## src/rtl/arbitro_ula_pkg.sv

```systemverilog
// Shared definitions for the two-requester arbiter in front of an external ULA.
package arbitro_ula_pkg;

    localparam int unsigned DATA_W = 8;
    localparam int unsigned OP_W   = 2;
    localparam int unsigned CNT_W  = 5;

    typedef enum logic [1:0] {
        StOcioso   = 2'd0,
        StExecuta  = 2'd1,
        StResponde = 2'd2
    } estado_t;

endpackage

```

## src/rtl/seletor_rr.sv

```systemverilog
// Two-way round-robin selector: the pointer only matters when both requests are high.
module seletor_rr (
    input  logic req0_i,
    input  logic req1_i,
    input  logic ptr_i,
    output logic valido_o,
    output logic vencedor_o
);

    always_comb begin
        valido_o   = req0_i | req1_i;
        vencedor_o = (req0_i & req1_i) ? ptr_i : req1_i;
    end

endmodule

```

## src/rtl/arbitro_ula.sv

```systemverilog
// Arbitrates two requesters onto one external ULA, one transaction at a time,
// registering the result and returning it with a Done pulse to the winner.
module arbitro_ula
    import arbitro_ula_pkg::*;
#(
    parameter int unsigned ESPERA = 0
) (
    input  logic              clock,
    input  logic              reset,
    input  logic              Req0,
    input  logic              Req1,
    input  logic [OP_W-1:0]   Op0,
    input  logic [OP_W-1:0]   Op1,
    input  logic [DATA_W-1:0] A0,
    input  logic [DATA_W-1:0] B0,
    input  logic [DATA_W-1:0] A1,
    input  logic [DATA_W-1:0] B1,
    output logic              Gnt0,
    output logic              Gnt1,
    output logic              Done0,
    output logic              Done1,
    output logic [DATA_W-1:0] Entrada1,
    output logic [DATA_W-1:0] Entrada2,
    output logic [OP_W-1:0]   ALUOp,
    input  logic [DATA_W-1:0] Resultado,
    input  logic              Zero,
    output logic [DATA_W-1:0] ResultadoOut,
    output logic              ZeroOut,
    output logic              Ocupado
);

    // The first EXECUTA cycle carries the grant pulse; ESPERA+1 counted cycles follow it.
    localparam logic [CNT_W-1:0] ULTIMO = CNT_W'(ESPERA + 1);

    estado_t           estado_q, estado_d;
    logic              ptr_q, ptr_d;
    logic              vencedor_q, vencedor_d;
    logic [CNT_W-1:0]  cnt_q, cnt_d;
    logic [OP_W-1:0]   op_q, op_d;
    logic [DATA_W-1:0] a_q, a_d;
    logic [DATA_W-1:0] b_q, b_d;
    logic [1:0]        gnt_q, gnt_d;
    logic [DATA_W-1:0] res_q, res_d;
    logic              zero_q, zero_d;

    logic sel_valido;
    logic sel_vencedor;

    seletor_rr u_seletor_rr (
        .req0_i     (Req0),
        .req1_i     (Req1),
        .ptr_i      (ptr_q),
        .valido_o   (sel_valido),
        .vencedor_o (sel_vencedor)
    );

    always_comb begin
        estado_d   = estado_q;
        ptr_d      = ptr_q;
        vencedor_d = vencedor_q;
        cnt_d      = cnt_q;
        op_d       = op_q;
        a_d        = a_q;
        b_d        = b_q;
        gnt_d      = 2'b00;
        res_d      = res_q;
        zero_d     = zero_q;
        unique case (estado_q)
            StOcioso: begin
                if (sel_valido) begin
                    vencedor_d = sel_vencedor;
                    op_d       = sel_vencedor ? Op1 : Op0;
                    a_d        = sel_vencedor ? A1 : A0;
                    b_d        = sel_vencedor ? B1 : B0;
                    gnt_d      = sel_vencedor ? 2'b10 : 2'b01;
                    cnt_d      = '0;
                    estado_d   = StExecuta;
                end
            end
            StExecuta: begin
                if (cnt_q == ULTIMO) begin
                    res_d    = Resultado;
                    zero_d   = Zero;
                    estado_d = StResponde;
                end else begin
                    cnt_d = cnt_q + 1'b1;
                end
            end
            StResponde: begin
                ptr_d    = ~vencedor_q;
                cnt_d    = '0;
                estado_d = StOcioso;
            end
            default: estado_d = StOcioso;
        endcase
    end

    always_ff @(posedge clock or posedge reset) begin
        if (reset) begin
            estado_q   <= StOcioso;
            ptr_q      <= 1'b0;
            vencedor_q <= 1'b0;
            cnt_q      <= '0;
            op_q       <= '0;
            a_q        <= '0;
            b_q        <= '0;
            gnt_q      <= 2'b00;
            res_q      <= '0;
            zero_q     <= 1'b0;
        end else begin
            estado_q   <= estado_d;
            ptr_q      <= ptr_d;
            vencedor_q <= vencedor_d;
            cnt_q      <= cnt_d;
            op_q       <= op_d;
            a_q        <= a_d;
            b_q        <= b_d;
            gnt_q      <= gnt_d;
            res_q      <= res_d;
            zero_q     <= zero_d;
        end
    end

    always_comb begin
        Gnt0         = gnt_q[0];
        Gnt1         = gnt_q[1];
        Done0        = (estado_q == StResponde) && !vencedor_q;
        Done1        = (estado_q == StResponde) && vencedor_q;
        Ocupado      = (estado_q != StOcioso);
        Entrada1     = '0;
        Entrada2     = '0;
        ALUOp        = '0;
        if (estado_q != StOcioso) begin
            Entrada1 = a_q;
            Entrada2 = b_q;
            ALUOp    = op_q;
        end
        ResultadoOut = res_q;
        ZeroOut      = zero_q;
    end

endmodule

```

## config.mk

```make
export PLATFORM = asap7
export DESIGN_NAME = arbitro_ula
export DESIGN_NICKNAME = d
export VERILOG_FILES = /design/src/rtl/arbitro_ula_pkg.sv /design/src/rtl/seletor_rr.sv /design/src/rtl/arbitro_ula.sv
export SDC_FILE = /design/constraint.sdc
export NUM_CORES = 1
export LEC_CHECK = 0
export ABC_CLOCK_PERIOD_IN_PS = 340
export BUFFER_PORTS_ARGS = -buffer_cell BUFx2_ASAP7_75t_R
export CORE_MARGIN = 2.5
export CORE_UTILIZATION = 30
export CORNER = WC
export CTS_CLUSTER_DIAMETER = 50
export DETAILED_ROUTE_END_ITERATION = 8
export PLACE_DENSITY = 0.55
export REMOVE_ABC_BUFFERS = 1
export SYNTH_ARGS = -nofsm -noshare
export SYNTH_HDL_FRONTEND = slang
export SYNTH_SLANG_ARGS = --single-unit
```

## constraint.sdc

```tcl
# times in ps, capacitances in fF
create_clock -name clock -period 340 [get_ports clock]
set_clock_uncertainty 15 [all_clocks]
set_input_delay 68 -clock clock [delete_from_list [all_inputs] [get_ports clock]]
set_output_delay 68 -clock clock [all_outputs]
set_load 5 [all_outputs]
```

==> results of run 1 <==
state kept, by name, summed over array words and instances, names as in the netlist:
| name | count |
|---|---|
| ResultadoOut | 8 |
| ZeroOut | 1 |
| a_q | 8 |
| b_q | 8 |
| cnt_q | 5 |
| estado_q | 2 |
| gnt_q | 2 |
| op_q | 2 |
| ptr_q | 1 |
| vencedor_q | 1 |
repair_timing:
| action | 4_1_cts | 5_1_grt |
|---|---|---|
| gates resized for setup | 39 | 45 |
| endpoints found under the setup margin | 47 | 64 |
| setup buffers | 4 | 7 |
| pin swaps | 18 | 11 |
| gates cloned | 2 | 2 |
| endpoints found under the hold margin | 23 | 6 |
| hold buffers | 34 | 8 |
routing by layer:
| layer | vias to the layer above | part of all wire (%) | track usage (%) |
|---|---|---|---|
| M7 | - | 0 | 0 |
| M6 | 0 | 0 | 0 |
| M5 | 0 | 7.4 | 2.09 |
| M4 | 49 | 11 | 2.31 |
| M3 | 129 | 42 | 7.86 |
| M2 | 1264 | 40 | 9.42 |
| M1 | 968 | - | - |
cell usage in the layout, fill, tap and decap left out, drive strengths merged:
master | Yosys | layout
AOI22 | 3 | 3
DFFASRHQN | 38 | 38
AO21 | 3 | 3
AO22 | 1 | 1
OR4 | 1 | 1
XNOR2 | 2 | 2
NOR2 | 23 | 24
AOI21 | 4 | 4
OAI21 | 2 | 2
OA211 | 1 | 1
AO222 | 15 | 15
AND3 | 4 | 4
OA21 | 10 | 10
OR3 | 6 | 6
INV | 34 | 36
BUF | 11 | 167
NAND2 | 8 | 8
AND2 | 3 | 3
OR2 | 10 | 10
TIEHI | 1 | 38
AO32 | 1 | 1
AND4 | 3 | 3
cells by family after synthesis:
kind of cell / count (synthesis)
and+or+nand+nor: 58
buffers and inverters: 45
AOI/OAI and AO/OA: 40
DFF: 38
xor gates and xnor gates: 2
other: 1
cell type report:
class / count / area [um2] / share of cell area (%)
Sequential cell: 38 / 14.4 / 31.5
Timing Repair Buffer: 160 / 13.5 / 29.6
Multi-Input combinational cell: 101 / 11.6 / 25.3
Inverter: 34 / 1.65 / 3.60
Clock inverter: 1 / 0.0875 / 0.191
Timing Repair inverter: 1 / 0.0729 / 0.159
Tie cell: 38 / 1.66 / 3.63
Tap cell: 70 / 2.04 / 4.46
Clock buffer: 7 / 0.744 / 1.62
per-stage QoR:
step	std cells	area [um2]
floorplan	210	28.6
global placement	387	38.8
detailed placement	387	38.8
CTS	435	43.6
global route	450	45.8
finish	450	45.8
power groups by stage:
| stage | combinational (mW) | clock [mW] | sequential (mW) |
|---|---|---|---|
| 5_1_grt | 0.550 | 0.0700 | 0.208 |
| 2_1_floorplan | 0.298 | 0 | 0.210 |
| 3_3_place_gp | 0.432 | 0 | 0.207 |
| 4_1_cts | 0.485 | 0.0673 | 0.203 |
| 3_5_place_dp | 0.432 | 0 | 0.207 |
| 6_report | 0.523 | 0.0655 | 0.204 |
path summary, 6_finish.rpt:
kind | endpoint | startpoint | depth (start not counted)
worst max-delay path | Entrada1[6] | estado_q[0] | 4
worst min-delay path | b_q[2] | B0[2] | 2
worst max register to register | ResultadoOut[2] | estado_q[0] | 7
worst min register to register | a_q[2] | a_q[2] | 1
max in group asynchronous | estado_q[0] | reset | 3
min in group asynchronous | b_q[0] | reset | 3
cell usage after synthesis (all sizes together):
master and number:
DFFASRHQN 38, INV 34, NOR2 23, AO222 15, BUF 11, OA21 10
OR2 10, NAND2 8, OR3 6, AND3 4, AOI21 4, AND2 3
AND4 3, AO21 3, AOI22 3, OAI21 2, XNOR2 2, AO22 1
AO32 1, OA211 1, OR4 1, TIEHI 1
==> results.py, run 1 <==
metrics = {
    "synthesis": {
        "yosysSeqAreaShare_pct": 51.1,
        "ys_seq_elements": 38,
        "netlist_area_um2": 28.2,
        "synth_comb_area_leader": "compound AO/OA/AOI/OAI gates",
        "ys_types": 32,
        "yosys.area_share.simple_pct": 18.6,
        "yosysTopAreaCell": "DFFASRHQNx1",
        "netlist_top_cells_area": "DFFASRHQNx1 51%, AO222x2 9.3%, NOR2x1 6.8%",
        "yosysTopAreaCellShare_pct": 51.1,
        "synth_area_per_cell_um2": 0.153,
        "ys_warn_count": 1,
        "synthAdderAreaFrac_pct": 0,
        "synth-compound-area-share_pct": 19.2,
        "synth-xor-area-share_pct": 1.14,
        "syn-instance-count": 184,
    },
    "hold_path": {
        "hold_class": "in -> reg",
    },
    "power": {
        "seqPwrFrac_pct": 25.8,
        "p_comb_share_pct": 66.0,
        "p_per_area_nw_per_um2": 17300,
        "cellLeakagePower_nw": 495,
        "p_int_mw": 0.467,
        "totalPowerFinal_mw": 0.793,
        "p_switching_mw": 0.325,
        "ir_drop_mv": 5.89,
        "clock_power_share_pct": 8.3,
        "swShare_pct": 41.0,
    },
    "drt": {
        "dr.pass1.iters": 2,
        "drt-total-wl_um": 822,
        "wl_m4_um": 91,
        "dr_wl_m3_um": 342,
        "drt-initial-drc-count": 25,
        "postRouteAntennaNets": 0,
        "wire_per_inst_um": 1.83,
        "m2Wirelength_um": 326,
        "via_count": 2410,
        "drc": 0,
        "viasPerCell": 5.36,
    },
    "sta": {
        "rsz0062_at_grt": "true",
        "hold_slack_ps": 5.19,
        "min_period_ps": 415,
        "slew_viol_final": 0,
        "tightest_slew_ps": 110,
        "fin_crit_sh_pct": 122,
        "final-hold-violation-count": 0,
        "tns_ps": -2580,
        "slew_headroom_pct": 65.5,
        "fin_ws_ps": -75.0,
        "fmax_ghz": 2.41,
        "setup_viol": 52,
    },
    "worst_setup_path": {
        "critPathMaxFanout": 6,
        "cp_data_arrival_time_ps": 332,
        "critPathKind": "reg -> out",
        "setup.worst_path.start_class": "flop",
        "crit_buf_inv": 2,
        "reg2reg_slack_ps": -67,
        "cp.required_ps": 257,
        "cp-end-kind": "primary output",
        "slowest_stage": "DFFASRHQNx1",
        "path_delay_family": "flip-flops",
        "crit_chain": "AND2x4, BUFx6f, NOR2x1, BUFx3",
        "cpPeakStageDelay_ps": 110,
    },
    "global_routing": {
        "grt_util_all_layers_pct": 4.39,
        "grt_pass1_vias": 2307,
        "grt_max_degree": 39,
        "grt_pass1_wl_um": 1210,
        "grt_overflow": 0,
    },
    "final_layout": {
        "drive_above_1_share_pct": 58.9,
        "nets": 428,
        "syn_to_final_growth_pct": 62.6,
        "fin_util_pct": 50.4,
        "fillCellCount": 497,
        "antenna_cells": 0,
    },
    "clock_network": {
        "htreeDepth": 2,
        "tritoncts": "done",
        "clkSinkCount": 38,
        "clock_latency_ps": 81,
        "ctsRootBufferMaster": "BUFx2",
        "cts_buffers": 5,
        "clock_path_buffers": 2,
        "path_clk_slew_ps": 55,
    },
    "placed_design": {
        "place_ws_ps": -15.6,
        "port_buffers": 80,
        "hpwl_um": 614,
        "gp_congestion": 0.527,
    },
    "floorplanning": {
        "rows": 35,
        "core_um2": 90.8,
        "die_w_um": 14.7,
        "ioPinCount": 81,
        "die_y_um": 14.7,
        "initial_core_util_pct": 31.0,
        "die_area_um2": 216,
    },
    "flow_run": {
        "cap_violations": 0,
    },
    "run_status": {
        "failed_checks": "setup timing",
        "status": "finished, violations left",
    },
}
Note: power is estimated with default switching activity, not from simulation.
==> run 2: changes to the inputs <==
- ABC_AREA: unset -> 1
- PLACE_DENSITY: 0.55 -> 0.53
==> results.py, run 2 <==
metrics = {
    "run_status": {
        "status": "finished, violations left",
        "failed_checks": "setup timing",
    },
    "power": {
        "p_int_mw": 0.523,
        "p_comb_share_pct": 72.6,
        "p_switching_mw": 0.402,
        "p_per_area_nw_per_um2": 17000,
        "swShare_pct": 43.4,
        "ir_drop_mv": 5.79,
        "clock_power_share_pct": 6.1,
        "cellLeakagePower_nw": 622,
        "totalPowerFinal_mw": 0.926,
        "seqPwrFrac_pct": 21.3,
    },
    "final_layout": {
        "fillCellCount": 571,
        "final_cell_area_um2": 54.5,
        "drive_above_1_share_pct": 54.9,
        "nets": 487,
        "antenna_cells": 0,
        "syn_to_final_growth_pct": 61.1,
        "layout_common_cells": "111 x BUFx2, 38 x DFFASRHQNx1, 38 x TIEHIx1",
        "final_common_cell": "BUFx2",
        "fin_util_pct": 50.4,
    },
    "global_routing": {
        "use_m3_pct": 8.50,
        "grt_overflow": 0,
        "grt_max_degree": 30,
        "grt.m2_usage_pct": 7.84,
        "grt_util_m4_pct": 3.77,
        "grt.busiest_layer": "M3",
        "grt_pass1_vias": 2649,
        "grt_util_all_layers_pct": 4.38,
        "grt_pass1_wl_um": 1380,
    },
    "sta": {
        "fin_crit_sh_pct": 129,
        "setup_viol": 55,
        "tightest_slew_ps": 98.0,
        "fmax_ghz": 2.28,
        "slew_headroom_pct": 69.4,
        "min_period_ps": 439,
        "rsz0062_at_grt": "true",
        "slew_viol_final": 0,
        "final-hold-violation-count": 0,
        "fin_ws_ps": -99.1,
    },
    "placed_design": {
        "hpwl_um": 697,
        "gp_congestion": 0.504,
        "place_ws_ps": -23.3,
        "post_dp_cell_area_um2": 44.5,
        "port_buffers": 80,
    },
    "synthesis": {
        "synth_area_per_cell_um2": 0.139,
        "netlist_area_um2": 33.8,
        "synthFlopType": "DFFASRHQNx1",
        "synth-async-reset-ratio_pct": 100,
        "yosysTopAreaCell": "DFFASRHQNx1",
        "syn-instance-count": 244,
        "ys_types": 24,
        "synthTopCellsByCount": "38 x DFFASRHQNx1, 36 x INVx1, 35 x NAND2x1",
        "yosysTopAreaCellShare_pct": 42.6,
        "ys_seq_elements": 38,
        "ys_warn_count": 1,
        "synth.most_common_cell": "DFFASRHQNx1",
        "yosysSeqAreaShare_pct": 42.6,
        "netlist_top_cells_area": "DFFASRHQNx1 43%, NAND2x1 9.1%, OAI21x1 8.6%",
    },
    "drt": {
        "drc": 0,
        "drt-total-wl_um": 865,
        "viasPerCell": 5.14,
        "via_count": 2649,
        "drt-initial-drc-count": 20,
        "postRouteAntennaNets": 0,
        "wire_per_inst_um": 1.68,
        "dr.pass1.iters": 3,
    },
    "worst_setup_path": {
        "cp-end-kind": "primary output",
        "critPathKind": "reg -> out",
        "cp_data_arrival_time_ps": 356,
        "critPathMaxFanout": 7,
        "cp.required_ps": 257,
        "setup.worst_path.start_class": "flop",
    },
    "hold_path": {
        "hold_class": "in -> reg",
    },
    "clock_network": {
        "path_clk_slew_ps": 56,
        "clock_path_buffers": 2,
        "ctsRootBufferMaster": "BUFx2",
        "tritoncts": "done",
        "cts_buffers": 5,
        "clock_latency_ps": 79,
        "clkSinkCount": 38,
        "htreeDepth": 2,
    },
    "floorplanning": {
        "ioPinCount": 81,
        "rows": 38,
        "die_y_um": 15.6,
        "die_w_um": 15.6,
        "core_um2": 108,
        "initial_core_util_pct": 31.3,
        "die_area_um2": 244,
    },
    "flow_run": {
        "cap_violations": 0,
    },
}
==> run 2: cell types whose count changed after synthesis, moves of 8 or more <==
cell / before / now
AND2x2: 3 / 31
OR2x2: 9 / 1
NAND2x1: 8 / 35
NOR2x1: 22 / 11
AO21x1: 3 / 13
AOI21x1: 4 / 19
OA21x2: 10 / 0
AO222x2: 15 / 0
OAI21x1: 2 / 25
==> run 2: per-stage QoR <==
step                      hold slack [ps]  std cells  setup TNS [ps]
after floorplan                      59.8        268           -4112
after global placement               72.5        455            -525
after detailed placement             72.1        455            -610
after CTS                            13.0        507           -3123
after global routing                 4.53        515           -3436
final                                13.6        515           -2720
==> run 2: worst max-delay path: stages (launching register included) <==
cell and delay, ps:
DFFASRHQNx1 128, NAND2x2 46, BUFx6f 42, AND2x4 31
BUFx6f 27
==> run 2: area by class of cell <==
type                       count  area (um2)  share of cell area [%]
sequential                    38        14.4                    26.5
multi-input combinational    154        18.2                    33.4
tie                           38        1.66                    3.05
clock buffer                   6       0.539                   0.991
inverter                      39        1.82                    3.35
clock inverter                 2       0.146                   0.268
tap                           76        2.22                    4.07
timing repair buffer         162        15.5                    28.4
==> run 2: repair_timing <==
| item | in CTS | in global routing |
|---|---|---|
| hold buffers | 32 | 0 |
| cloned | 3 | 0 |
| setup buffers | 11 | 11 |
| resized for setup | 121 | 25 |
| setup endpoints to repair | 54 | 66 |
| endpoints found under the hold margin | 36 | 0 |
| pin swaps | 9 | 13 |
==> run 2: worst paths after layout <==
check / cells after the start / from / endpoint / slack, ps
worst min register to register: 1 / a_q[3] / a_q[3] / 69
min in group asynchronous: 4 / reset / ResultadoOut[6] / 27
worst min-delay path: 4 / Resultado[1] / ResultadoOut[1] / 14
worst max-delay path: 4 / estado_q[0] / ALUOp[0] / -99
worst max register to register: 7 / estado_q[0] / b_q[5] / -35
max in group asynchronous: 5 / reset / op_q[0] / 164
==> run 2: per-layer routing <==
metal / wire length (um) / vias up
M1: - / 1098
M2: 299 / 1383
M3: 394 / 129
M4: 125 / 39
M5: 45 / 0
M6: 0 / 0
M7: 0 / -
==> run 2: cells by family after synthesis <==
kind of cell	Yosys count	share of synthesized area, %
and+or+nand+nor	92	26.3
AOI/OAI and AO/OA	60	19.8
buffers and inverters	52	10.7
DFF	38	42.6
xor gates and xnor gates	1	0.474
other	1	0.129
==> run 2: power groups by stage <==
| stage | clock network [mW] | logic, mW | registers (mW) |
|---|---|---|---|
| after floorplan | 0 | 0.334 | 0.207 |
| final | 0.0568 | 0.672 | 0.197 |
| after CTS | 0.0590 | 0.648 | 0.199 |
| after global placement | 0 | 0.481 | 0.202 |
| after detailed placement | 0 | 0.483 | 0.203 |
| after global routing | 0.0614 | 0.706 | 0.200 |
==> run 3: changes to the inputs <==
- PLACE_DENSITY: 0.53 -> 0.54
- SETUP_SLACK_MARGIN: unset -> 40.0
- SYNTH_HIERARCHICAL: unset -> 1
- SYNTH_MINIMUM_KEEP_SIZE: unset -> 0
==> results.py, run 3 <==
metrics = {
    "worst_setup_path": {
        "cp_data_arrival_time_ps": 344,
        "cp.required_ps": 257,
        "startpoint": "estado_q[0]",
        "timing.rr.start": "estado_q[0]",
        "cp-end-kind": "primary output",
        "cpMostUsedCell": "BUFx6f",
        "slowest_stage": "DFFASRHQNx1",
        "reg2reg_depth": 7,
        "timing.rr.end": "op_q[0]",
        "cpPeakStageDelay_ps": 118,
        "critPathKind": "reg -> out",
        "setup.worst_path.start_class": "flop",
        "critical_path_depth": 4,
        "crit_chain": "NAND2x2, BUFx6f, AND2x4, BUFx6f",
        "reg2reg_slack_ps": -55,
        "critPathMaxFanout": 7,
        "crit_buf_inv": 2,
        "path_delay_family": "flip-flops",
        "cp-endpoint": "Entrada1[5]",
    },
    "run_status": {
        "status": "finished, violations left",
        "failed_checks": "setup timing",
    },
    "global_routing": {
        "grt_util_all_layers_pct": 4.39,
        "grt_overflow": 0,
        "grt_pass1_vias": 2603,
        "grt_max_degree": 20,
        "grt_pass1_wl_um": 1350,
    },
    "power": {
        "seqPwrFrac_pct": 21.5,
        "p_comb_share_pct": 71.5,
        "swShare_pct": 43.3,
        "totalPowerFinal_mw": 0.882,
        "p_int_mw": 0.499,
        "cellLeakagePower_nw": 609,
        "ir_drop_mv": 6.60,
        "p_switching_mw": 0.382,
        "p_per_area_nw_per_um2": 17000,
        "clock_power_share_pct": 6.9,
    },
    "clock_network": {
        "path_clk_slew_ps": 60,
        "htreeDepth": 2,
        "clkSinkCount": 38,
        "clock_path_buffers": 2,
        "tritoncts": "done",
        "cts_buffers": 5,
        "clock_latency_ps": 82,
        "ctsRootBufferMaster": "BUFx2",
    },
    "sta": {
        "setup_viol": 58,
        "min_period_ps": 427,
        "slew_headroom_pct": 68.8,
        "rsz0062_at_grt": "true",
        "fin_ws_ps": -87.5,
        "final-hold-violation-count": 0,
        "fmax_ghz": 2.34,
        "tightest_slew_ps": 99.7,
        "fin_crit_sh_pct": 126,
        "slew_viol_final": 0,
    },
    "final_layout": {
        "fillCellCount": 599,
        "layout_common_cells": "87 x BUFx2, 43 x INVx1, 38 x DFFASRHQNx1, 38 x TIEHIx1, 38 x BUFx6f",
        "nets": 477,
        "drive_above_1_share_pct": 50.6,
        "antenna_cells": 0,
        "multiInputGateArea_um2": 16.8,
        "syn_to_final_growth_pct": 56.0,
        "final_common_cell": "BUFx2",
        "regArea_um2": 14.4,
        "fin_cells": 505,
    },
    "hold_path": {
        "hold_class": "in -> async",
    },
    "drt": {
        "m2Wirelength_um": 304,
        "wl_m4_um": 147,
        "dr_wl_m3_um": 381,
        "drt-initial-drc-count": 34,
        "dr.pass1.iters": 4,
        "via_count": 2621,
        "wire_per_inst_um": 1.74,
        "viasPerCell": 5.19,
        "drc": 0,
        "postRouteAntennaNets": 0,
        "drt-total-wl_um": 877,
    },
    "floorplanning": {
        "initial_core_util_pct": 30.9,
        "ioPinCount": 81,
        "die_area_um2": 241,
        "die_w_um": 15.5,
        "die_y_um": 15.5,
        "rows": 38,
        "core_um2": 107,
    },
    "synthesis": {
        "synth_area_per_cell_um2": 0.131,
        "ys_warn_count": 33,
        "ys_seq_elements": 38,
        "synthFlopType": "DFFASRHQNx1",
        "synth.most_common_cell": "INVx1",
        "yosysSeqAreaShare_pct": 43.4,
        "yosysTopAreaCellShare_pct": 43.4,
        "netlist_area_um2": 33.2,
        "netlist_top_cells_area": "DFFASRHQNx1 43%, AND2x2 9.7%, OAI21x1 8.4%",
        "syn-instance-count": 253,
        "synth-async-reset-ratio_pct": 100,
        "yosysTopAreaCell": "DFFASRHQNx1",
        "ys_types": 25,
        "synthTopCellsByCount": "49 x INVx1, 38 x DFFASRHQNx1, 37 x AND2x2",
    },
    "placed_design": {
        "hpwl_um": 676,
        "port_buffers": 80,
        "dp_cells": 455,
        "gp_congestion": 0.499,
    },
    "flow_run": {
        "cap_violations": 0,
    },
}
==> run 3: changes by cell type after synthesis, sizes merged, moves of 3 or more <==
cell   delta
AO21      +9
NOR2     +14
BUF       -3
INV      +17
NAND2    -31
AND2      +5
OAI22     -3
==> run 3: power by group through the flow <==
stage          logic [mW]  registers (mW)  clock network, mW
2_1_floorplan       0.329           0.197                  0
5_1_grt             0.663           0.193             0.0661
3_3_place_gp        0.459           0.191                  0
4_1_cts             0.579           0.189             0.0629
3_5_place_dp        0.460           0.192                  0
6_report            0.631           0.190             0.0611
==> run 3: cells by family after synthesis <==
| logic type | after synthesis | share of synthesized area [%] |
|---|---|---|
| xor+xnor | 1 | 0.483 |
| flops | 38 | 43.4 |
| other cells | 1 | 0.132 |
| compound gates | 66 | 21.3 |
| simple gates | 81 | 23.6 |
| buf+inv | 66 | 11.2 |
==> run 3: per-layer routing <==
layer / up-vias / part of all wire [%] / GRT usage, %
M6: 0 / 0 / 0
M2: 1390 / 35 / 7.71
M5: 0 / 4.9 / 1.59
M4: 39 / 17 / 4.40
M1: 1076 / - / -
M7: - / 0 / 0
M3: 116 / 43 / 8.07
==> run 3: area by class of cell <==
type / count / share of cell area (%)
tap: 76 / 4.28
tie: 38 / 3.21
clock inverter: 1 / 0.197
inverter: 56 / 5.26
timing repair buffer: 140 / 25.6
multi-input combinational: 149 / 32.4
clock buffer: 7 / 1.24
sequential: 38 / 27.8
==> run 3: timing repair <==
item / CTS / global route
hold buffers: 10 / 0
gates resized for setup: 102 / 39
cloned: 5 / 1
setup buffers: 14 / 12
pin swaps: 4 / 8
hold endpoints to repair: 22 / 0
endpoints found under the setup margin: 69 / 70
==> run 3: worst min path at each step <==
stage                                from         endpoint  slack, ps  cells past startpoint
final                               reset  ResultadoOut[3]          7                      3
after CTS                           reset  ResultadoOut[3]          6                      3
after floorplan              Resultado[0]  ResultadoOut[0]         58                      2
after global routing                reset  ResultadoOut[3]          3                      3
after global placement    ResultadoOut[4]  ResultadoOut[4]         79                      3
after detailed placement  ResultadoOut[1]  ResultadoOut[1]         81                      3
==> run 3: worst reg2reg max path: stages, from the launching register on <==
cell and delay (ps):
DFFASRHQNx1 112, BUFx3 45, BUFx6f 27, INVx3 8
OR3x2 71, BUFx6f 46, NOR2x1 18, AO21x1 24
==> run 3: stage by stage <==
stage          hold WS [ps]  util [%]  setup TNS [ps]  setup slack [ps]  cell area (um2)
2_1_floorplan          57.7         -           -2293             -64.2             33.7
3_5_place_dp           80.7      40.6            -103             -7.47             43.7
5_1_grt                2.60      48.2           -3966              -102             51.8
6_report               6.93      48.2           -3317             -87.5             51.8
4_1_cts                5.79      45.9           -2333             -93.9             49.4
3_3_place_gp           78.9      40.6            -140             -8.26             43.7
